File: config.mk
export PLATFORM = ihp-sg13g2
export DESIGN_NAME = chunked_serial_adder_flat
export DESIGN_NICKNAME = d
export VERILOG_FILES = /design/src/rtl/adder_pkg.sv /design/src/rtl/chunked_serial_adder_if.sv /design/src/rtl/chunk_adder.sv /design/src/rtl/chunked_serial_adder.sv /design/src/flat_wrapper.sv
export SDC_FILE = /design/constraint.sdc
export NUM_CORES = 1
export LEC_CHECK = 0
export BUFFER_PORTS_ARGS = -buffer_cell sg13g2_buf_1
export CORE_UTILIZATION = 55
export CTS_CLUSTER_SIZE = 4
export DETAILED_ROUTE_END_ITERATION = 10
export PLACE_DENSITY = 0.81
export REMOVE_ABC_BUFFERS = 1
export SYNTH_ARGS = -nofsm -noshare
export SYNTH_HDL_FRONTEND = slang
export SYNTH_SLANG_ARGS = --single-unit
File: constraint.sdc
create_clock -name clk -period 1.7 [get_ports clk]
set_clock_uncertainty 0.15 [all_clocks]
set_input_delay 0 -clock clk [delete_from_list [all_inputs] [get_ports clk]]
set_output_delay 0 -clock clk [all_outputs]
set_load 0.05 [all_outputs]
File: src/rtl/adder_pkg.sv
// Shared types and constants for the chunked serial adder: FSM encoding,
// default geometry and the chunk-counter width helper.
package adder_pkg;

  typedef enum logic [1:0] {
    ST_IDLE = 2'd0,
    ST_CALC = 2'd1,
    ST_DONE = 2'd2
  } state_t;

  localparam int DEF_WIDTH = 16;
  localparam int DEF_CHUNK = 4;

  // A single-chunk configuration still needs a 1-bit counter to exist.
  function automatic int cnt_width(input int nchunk);
    return (nchunk <= 1) ? 1 : $clog2(nchunk);
  endfunction

endpackage

File: src/rtl/chunked_serial_adder_if.sv
// Operand and result handshake bundle of the chunked serial adder.
// The slave side is the adder; the master side is the source/sink.
interface chunked_serial_adder_if #(
  parameter int WIDTH = 16
);
  logic             in_valid;
  logic             in_ready;
  logic [WIDTH-1:0] A;
  logic [WIDTH-1:0] B;
  logic             C_in;
  logic             sub;
  logic             out_valid;
  logic             out_ready;
  logic [WIDTH-1:0] S;
  logic             C_out;
  logic             ovf;
  logic             zero;

  modport master (
    output in_valid, A, B, C_in, sub, out_ready,
    input  in_ready, out_valid, S, C_out, ovf, zero
  );

  modport slave (
    input  in_valid, A, B, C_in, sub, out_ready,
    output in_ready, out_valid, S, C_out, ovf, zero
  );
endinterface

File: src/rtl/chunk_adder.sv
// Combinational CHUNK-bit ripple adder slice; also exposes the carry entering
// its top bit so the caller can form the signed-overflow flag.
module chunk_adder #(
  parameter int CHUNK = 4
) (
  input  logic [CHUNK-1:0] i_a,
  input  logic [CHUNK-1:0] i_b,
  input  logic             i_cin,
  output logic [CHUNK-1:0] o_sum,
  output logic             o_cout,
  output logic             o_cmsb
);

  logic w_c;

  always_comb begin
    w_c    = i_cin;
    o_sum  = '0;
    o_cmsb = 1'b0;
    for (int i = 0; i < CHUNK; i++) begin
      if (i == CHUNK - 1) o_cmsb = w_c;
      o_sum[i] = i_a[i] ^ i_b[i] ^ w_c;
      w_c      = (i_a[i] & i_b[i]) | (w_c & (i_a[i] ^ i_b[i]));
    end
    o_cout = w_c;
  end

endmodule

File: src/rtl/chunked_serial_adder.sv
// Multi-cycle add/subtract: one shared CHUNK-bit slice is reused over
// WIDTH/CHUNK cycles, with valid/ready handshakes on operands and results.
module chunked_serial_adder
  import adder_pkg::*;
#(
  parameter int WIDTH = DEF_WIDTH,
  parameter int CHUNK = DEF_CHUNK
) (
  input logic                  clk,
  input logic                  rst,
  chunked_serial_adder_if.slave bus
);

  localparam int NCHUNK = WIDTH / CHUNK;
  localparam int CW     = cnt_width(NCHUNK);

  state_t           r_state, w_state_nxt;
  logic [WIDTH-1:0] r_a, r_b, r_acc, r_s;
  logic             r_carry, r_cout, r_ovf, r_zero;
  logic [CW-1:0]    r_cnt;

  logic [CHUNK-1:0] w_sum;
  logic             w_cout, w_cmsb;
  logic [WIDTH-1:0] w_acc_nxt;
  logic             w_last, w_in_ready, w_out_valid;

  chunk_adder #(.CHUNK(CHUNK)) u_slice (
    .i_a    (r_a[CHUNK-1:0]),
    .i_b    (r_b[CHUNK-1:0]),
    .i_cin  (r_carry),
    .o_sum  (w_sum),
    .o_cout (w_cout),
    .o_cmsb (w_cmsb)
  );

  // Sum chunks enter from the top so the LSB chunk ends up at the bottom.
  if (CHUNK == WIDTH) begin : g_full
    assign w_acc_nxt = w_sum;
  end else begin : g_part
    assign w_acc_nxt = {w_sum, r_acc[WIDTH-1:CHUNK]};
  end

  assign w_last = (r_cnt == CW'(NCHUNK - 1));

  always_comb begin
    w_state_nxt = r_state;
    w_in_ready  = 1'b0;
    w_out_valid = 1'b0;
    unique case (r_state)
      ST_IDLE: begin
        w_in_ready = 1'b1;
        if (bus.in_valid) w_state_nxt = ST_CALC;
      end
      ST_CALC: begin
        if (w_last) w_state_nxt = ST_DONE;
      end
      ST_DONE: begin
        w_out_valid = 1'b1;
        if (bus.out_ready) w_state_nxt = ST_IDLE;
      end
      default: w_state_nxt = ST_IDLE;
    endcase
  end

  always_ff @(posedge clk or posedge rst) begin
    if (rst) begin
      r_state <= ST_IDLE;
      r_a     <= '0;
      r_b     <= '0;
      r_acc   <= '0;
      r_s     <= '0;
      r_carry <= 1'b0;
      r_cout  <= 1'b0;
      r_ovf   <= 1'b0;
      r_zero  <= 1'b0;
      r_cnt   <= '0;
    end else begin
      r_state <= w_state_nxt;
      if (r_state == ST_IDLE && bus.in_valid) begin
        // Subtraction is A + ~B + 1, with borrow-in removing that +1.
        r_a     <= bus.A;
        r_b     <= bus.sub ? ~bus.B : bus.B;
        r_carry <= bus.C_in ^ bus.sub;
        r_cnt   <= '0;
      end else if (r_state == ST_CALC) begin
        r_a     <= r_a >> CHUNK;
        r_b     <= r_b >> CHUNK;
        r_acc   <= w_acc_nxt;
        r_carry <= w_cout;
        r_cnt   <= r_cnt + 1'b1;
        if (w_last) begin
          r_s    <= w_acc_nxt;
          r_cout <= w_cout;
          r_ovf  <= w_cmsb ^ w_cout;
          r_zero <= (w_acc_nxt == '0);
        end
      end
    end
  end

  assign bus.in_ready  = w_in_ready;
  assign bus.out_valid = w_out_valid;
  assign bus.S         = r_s;
  assign bus.C_out     = r_cout;
  assign bus.ovf       = r_ovf;
  assign bus.zero      = r_zero;

endmodule
File: src/flat_wrapper.sv
// flat-port wrapper written by rule: the top's interface ports become plain ports
module chunked_serial_adder_flat import adder_pkg::*;
#(
  parameter int WIDTH = DEF_WIDTH,
  parameter int CHUNK = DEF_CHUNK
)
  (clk, rst, bus_in_valid, bus_A, bus_B, bus_C_in, bus_sub, bus_out_ready, bus_in_ready, bus_out_valid, bus_S, bus_C_out, bus_ovf, bus_zero);
  chunked_serial_adder_if #(.WIDTH(WIDTH)) bus_i ();
  input logic clk;
  input logic rst;
  input wire logic [$bits(bus_i.in_valid)-1:0] bus_in_valid;
  input wire logic [$bits(bus_i.A)-1:0] bus_A;
  input wire logic [$bits(bus_i.B)-1:0] bus_B;
  input wire logic [$bits(bus_i.C_in)-1:0] bus_C_in;
  input wire logic [$bits(bus_i.sub)-1:0] bus_sub;
  input wire logic [$bits(bus_i.out_ready)-1:0] bus_out_ready;
  output wire logic [$bits(bus_i.in_ready)-1:0] bus_in_ready;
  output wire logic [$bits(bus_i.out_valid)-1:0] bus_out_valid;
  output wire logic [$bits(bus_i.S)-1:0] bus_S;
  output wire logic [$bits(bus_i.C_out)-1:0] bus_C_out;
  output wire logic [$bits(bus_i.ovf)-1:0] bus_ovf;
  output wire logic [$bits(bus_i.zero)-1:0] bus_zero;
  assign bus_i.in_valid = bus_in_valid;
  assign bus_i.A = bus_A;
  assign bus_i.B = bus_B;
  assign bus_i.C_in = bus_C_in;
  assign bus_i.sub = bus_sub;
  assign bus_i.out_ready = bus_out_ready;
  assign bus_in_ready = bus_i.in_ready;
  assign bus_out_valid = bus_i.out_valid;
  assign bus_S = bus_i.S;
  assign bus_C_out = bus_i.C_out;
  assign bus_ovf = bus_i.ovf;
  assign bus_zero = bus_i.zero;
  chunked_serial_adder #(.WIDTH(WIDTH), .CHUNK(CHUNK)) u_core (.clk(clk), .rst(rst), .bus(bus_i));
endmodule
### Yosys cells after proc, flatten, opt, wreduce, memory -nomap -nowiden

Index checks and enable logic that the tools add are counted.

* register bits after elaboration: 72
* output and inout port bits: 21
* word-level logic and storage cells: 63

* add/sub/neg operators: 1
* equal/unequal tests: 6
* muxes and demuxes: 15
* bitwise logic cells: 24
* reductions and logical operators: 7

Operators with widths (count)
* $mux W16: 5
* $logic_not A16 Y1: 1
* $not A16 Y16: 1
* $mux W2: 5
* $xor A1 B1 Y1: 10
* $and A1 B1 Y1: 8
* $pmux W2 S3: 1
* $reduce_and A3 Y1: 2
* $eq A2 B2 Y1 const B: 2
* $mux W1: 4
* $ne A2 B2 Y1 const B: 2
* $or A1 B1 Y1: 4
* $add A2 B1 Y2 const B: 1
* $eq A2 B1 Y1 const B: 1
* $logic_not A2 Y1: 1
* $ne A2 B1 Y1 const B: 1
* $reduce_and A2 Y1: 1
* $reduce_bool A2 Y1: 1
* $logic_and A1 B1 Y1: 1
* $not A1 Y1: 1

### Longest topological paths before layout

* depth in word-level cells: 11
* gate-level depth with buffers: 6
* depth with buffers taken out: 5

### Cells and area by module

Synthesis repeated with hierarchy kept, for this count alone.

* cells, all modules: 282
* area total of the unflattened synthesis: 5825.5 sq um

Modules (own cells, without submodules)
* chunked_serial_adder: instances 1, cells an instance 255, area each 5535.3 sq um
* chunk_adder: instances 1, cells an instance 27, area each 290.3 sq um

### Worst setup path after synthesis

Ideal clock, no wire load.

* kind: register to register
* start point: register u_core.r_state[1]
* end point: register u_core.r_b[1]
* arrival time: 1.124 ns
* data required time: 1.433 ns
* slack: 0.309 ns
* stages on the path, launching flop included: 7
* path buffers: 2
* period minus slack after synthesis: 1.391 ns
* cell sequence: dfrbpq_1 nor2_1 and2_1 buf_1 buf_2 a22oi_1 nand2_1

* longest elaborated chain between the ends: 3
* elaborated cells on any way between the ends: 5
* classes of those cells: eq/ne: 1; mux: 1; reduce/logical: 3

Ends and longest elaborated chain
* start: declaration: line chunked_serial_adder.sv:17 `state_t r_state, w_state_nxt;`
* start signal: assignment: line chunked_serial_adder.sv:78 `r_state <= w_state_nxt;`
* $logic_not A2 Y1: line chunked_serial_adder.sv:79 `if (r_state == ST_IDLE && bus.in_valid) begin`
* $logic_and A1 B1 Y1: line chunked_serial_adder.sv:79
* $mux W16 or $reduce_bool A2 Y1 (tied branches)
* end signal: assignment: line chunked_serial_adder.sv:82 `r_b <= bus.sub ? ~bus.B : bus.B;`
* end signal: assignment: line chunked_serial_adder.sv:87 `r_b <= r_b >> CHUNK;`
* end: declaration: line chunked_serial_adder.sv:18 `logic [WIDTH-1:0] r_a, r_b, r_acc, r_s;`

Several ways; a longest one is shown, not always the timed one.
A chain may end at the register's enable or synchronous reset.

### Worst setup path in the final report

* start point: register u_core.r_state[0]
* end point: register u_core.r_a[10]

* longest elaborated chain between the ends: 3
* elaborated cells on any way between the ends: 5
* classes of those cells: eq/ne: 1; mux: 1; reduce/logical: 3

Ends and longest elaborated chain
* $logic_not A2 Y1: line chunked_serial_adder.sv:79
* $logic_and A1 B1 Y1: line chunked_serial_adder.sv:79
* $mux W16 or $reduce_bool A2 Y1 (tied branches)
* end signal: assignment: line chunked_serial_adder.sv:81 `r_a <= bus.A;`
* end signal: assignment: line chunked_serial_adder.sv:86 `r_a <= r_a >> CHUNK;`
* end: declaration: line chunked_serial_adder.sv:18

Several ways; a longest one is shown, not always the timed one.

==> results.sh <==
export IMPL_globalRouteTotalUtil=0.0870
export IMPL_max_fanout_violation_count=1
export IMPL_clockRootBuffer="sg13g2_buf_4"
export IMPL_first_global_vias=2682
export IMPL_run_status="finished with violations"
export IMPL_simple_gate_share_of_the_synthesized_area=0.137
export IMPL_power_total_mw=6.92
export IMPL_synth_commonest_cells="68 x sg13g2_dfrbpq_1, 62 x sg13g2_nand2_1, 25 x sg13g2_a22oi_1, 22 x sg13g2_mux2_1, 19 x sg13g2_o21ai_1"
export IMPL_synth_yosys_seq_area_share=0.596
export IMPL_tightestPinTransition_ns=0.364
export IMPL_synthDominantAreaCellType="sg13g2_dfrbpq_1"
export IMPL_report_final_hold_viol_count=0
export IMPL_grt_pass1_wl_mm=17.5
export IMPL_post_drt_wl_per_cell_um=24.5
export IMPL_holdWs_ns=0.0444
export IMPL_layout_area_overhead_vs_synth_pct=33.7
export IMPL_full_die_area_mm2=0.0184
export IMPL_rsz_0062_raised_after_global_routing="yes"
export IMPL_yosys_area_share_xor_xnor=0.0675
export IMPL_synth_mux_area_frac=0.0750
export IMPL_clock_net_sink_count=68
export IMPL_dr_first_iter_drc_count=164
export IMPL_crit_family="buffers and inverters"
export IMPL_die_w_um=136
export IMPL_max_cap_violations=0
export IMPL_layout_setup_ws_ns=0.0780
export IMPL_floorplan_tapcells=0
export IMPL_worst_path_buf_inv=3
export IMPL_numPortBuffers=58
export IMPL_clock_fmax_mhz=617
export IMPL_crit_top_cell="sg13g2_buf_1"
export IMPL_synthMostInstantiatedCell="sg13g2_dfrbpq_1"
export IMPL_initial_core_util=0.567
export IMPL_path_class="flip-flop to flip-flop"
export IMPL_required_ns=1.76
export IMPL_synth_comb_area_leader="simple AND/OR/NAND/NOR gates"
export IMPL_worst_path_max_fanout=8
export IMPL_setup_viol_count_final=0
export IMPL_cts_clk_slew_worst_paths_ns=0.03
export IMPL_synth_top_cell_area_share=0.596
export IMPL_max_vdd_ir_drop_uv=12500
export IMPL_syn_instance_count=286
export IMPL_tritoncts="built"
export IMPL_antenna_found_initial=0
export IMPL_maximum_number_of_pins_on_one_net_before_global_route_repair=17
export IMPL_average_instance_area_after_synthesis_um2=19.5
export IMPL_worst_path_largest_cell_delay_ns=0.36
export IMPL_final_max_slew_violation_count=0
export IMPL_slowest_stage="sg13g2_dlygate4sd3_1"
export IMPL_core_region_area_mm2=0.00986
export IMPL_insertedDiodeCount=0
export IMPL_ys_types=27
export IMPL_ys_warnings=1
export IMPL_maxSlewHeadroom=0.855
export IMPL_critical_path_startpoint_type="flip-flop"
export IMPL_power_density_mw_per_mm2=926
export IMPL_place_worst_setup_slack_ns=0.273
export IMPL_clock_tree_htree_level_count=4
export IMPL_dp_cells=362
export IMPL_period_minus_slack_ns=1.62
export IMPL_postCtsSetupBuffers=0
export IMPL_path_cells="nor2b_1 -> buf_1 -> buf_1 -> a22oi_1 -> nand2_1 -> dlygate4sd3_1"
export IMPL_synth_top_flop_cell="sg13g2_dfrbpq_1"
export IMPL_worst_ep_arrival_time_ns=1.68
export IMPL_leftover_overflow_at_the_end_of_global_routing=0
export IMPL_placement_row_count=26
export IMPL_leakage_nw=215
export IMPL_chipHeight_um=136
export IMPL_violations="fanout limit"
export IMPL_clkLatencyLatePin_ns=0.33
export IMPL_endpoint_kind_of_the_worst_setup_timing_path="flip-flop"
export IMPL_area_contributors_post_synth="sg13g2_dfrbpq_1 60%, sg13g2_nand2_1 8.1%, sg13g2_mux2_1 7.1%"
export IMPL_finalWirelength_mm=10.9
export IMPL_finish_cell_count_without_fillers=444
export IMPL_io_pin_count=59
export IMPL_viasPerCell=5.77
export IMPL_detailroute_via_count=2564
export IMPL_finalNetCount=472
export IMPL_globalplace_congestion=0.503
export IMPL_final_min_period_over_clock_period=0.954
export IMPL_syn_cell_area_mm2=0.00559
export IMPL_postSynthRegisterBits=68
export IMPL_drtPass1Iterations=4
export IMPL_dpl_hpwl_mm=7.37
export IMPL_ctsLongestPathBuffers=2
export IMPL_antenna_violating_nets_post_route=0
export IMPL_drc_violations=0
export IMPL_total_clock_buffers_created_by_cts=17
export IMPL_post_route_cells_drive_above_1_share=0.0518
export IMPL_synth_compound_area_frac=0.0975
export IMPL_hold_path_class="primary input to flip-flop"
[area by class of cell]
cell class,instances,area (um2)
clock buffers,17,392
clock inverters,12,65.3
fillers,388,2390
inverters,5,27.2
multi-input cells,197,2110
flip-flops and latches,68,3330
repair buffers,145,1550
[metrics by stage]
stage	TNS (ns)	utilization	area (um2)
4_1_cts	0	0.758	7470
3_5_place_dp	0	0.624	6150
5_1_grt	-0.0800	0.758	7470
6_report	0	0.758	7470
2_1_floorplan	-28.62	-	5460
3_3_place_gp	0	0.624	6150
[metal layers]
metal	routed length [um]	global-route usage	vias to the layer above
Metal1	-	-	1347
Metal2	6220	0.243	1140
Metal3	4230	0.120	77
Metal4	427	0	0
Metal5	0	0	-
[what timing repair did]
action                                 CTS  global route
resized for setup                        0             0
hold buffers                            53             0
endpoints found under the hold margin   45             0
setup endpoints to repair                0             3
[kinds of logic (layout without fill, tap and decap cells)]
group / count (synthesis) / after routing
multiplexers: 23 / 23
XOR/XNOR: 26 / 26
AO/OA/AOI/OAI: 53 / 53
AND/OR/NAND/NOR: 95 / 95
buffers and inverters: 21 / 179
flip-flops: 68 / 68
[sequential cells by signal (all words and copies together) (netlist names)]
name and cells:
u_core.r_cnt 2, u_core.r_a 16, u_core.bus.C_out 1, u_core.r_carry 1
u_core.r_state 2, u_core.r_acc 12, u_core.r_b 16, u_core.bus.ovf 1
u_core.bus.S 16, u_core.bus.zero 1
[where the power goes]
part / internal, mW / switching [mW]
Sequential: 3.20 / 0.330
Combinational: 0.998 / 1.22
Clock: 0.729 / 0.448
[placed cells by master, fill, tap and decap left out, types with 4 or more instances in the layout]
cell,netlist,layout
sg13g2_nand2_1,62,62
sg13g2_dfrbpq_1,68,68
sg13g2_mux2_1,22,22
sg13g2_xnor2_1,11,11
sg13g2_buf_8,0,17
sg13g2_nor2_1,4,4
sg13g2_buf_1,11,90
sg13g2_o21ai_1,19,19
sg13g2_inv_1,5,17
sg13g2_xor2_1,15,15
sg13g2_dlygate4sd3_1,0,53
sg13g2_a22oi_1,25,25
sg13g2_a21oi_1,5,5
sg13g2_nand3_1,10,10
[worst min-delay path, stage by stage]
cell and delay (ns):
sg13g2_buf_1 0.13, sg13g2_buf_1 0.18, sg13g2_xnor2_1 0.11, sg13g2_a221oi_1 0.06
[final timing paths]
| path | slack [ns] | startpoint | depth (start not counted) | end |
|---|---|---|---|---|
| max | 0.08 | u_core.r_state[0] | 6 | u_core.r_a[10] |
| min reg2reg | 0.13 | u_core.bus.S[14] | 2 | u_core.bus.S[14] |
| max in group asynchronous | 0.75 | rst | 5 | u_core.r_b[5] |
| min | 0.04 | bus_sub | 4 | u_core.r_carry |
| min in group asynchronous | 0.33 | rst | 4 | u_core.bus.S[1] |
| max reg2reg | 0.08 | u_core.r_state[0] | 6 | u_core.r_a[10] |
(Power assumes the default switching activity.)
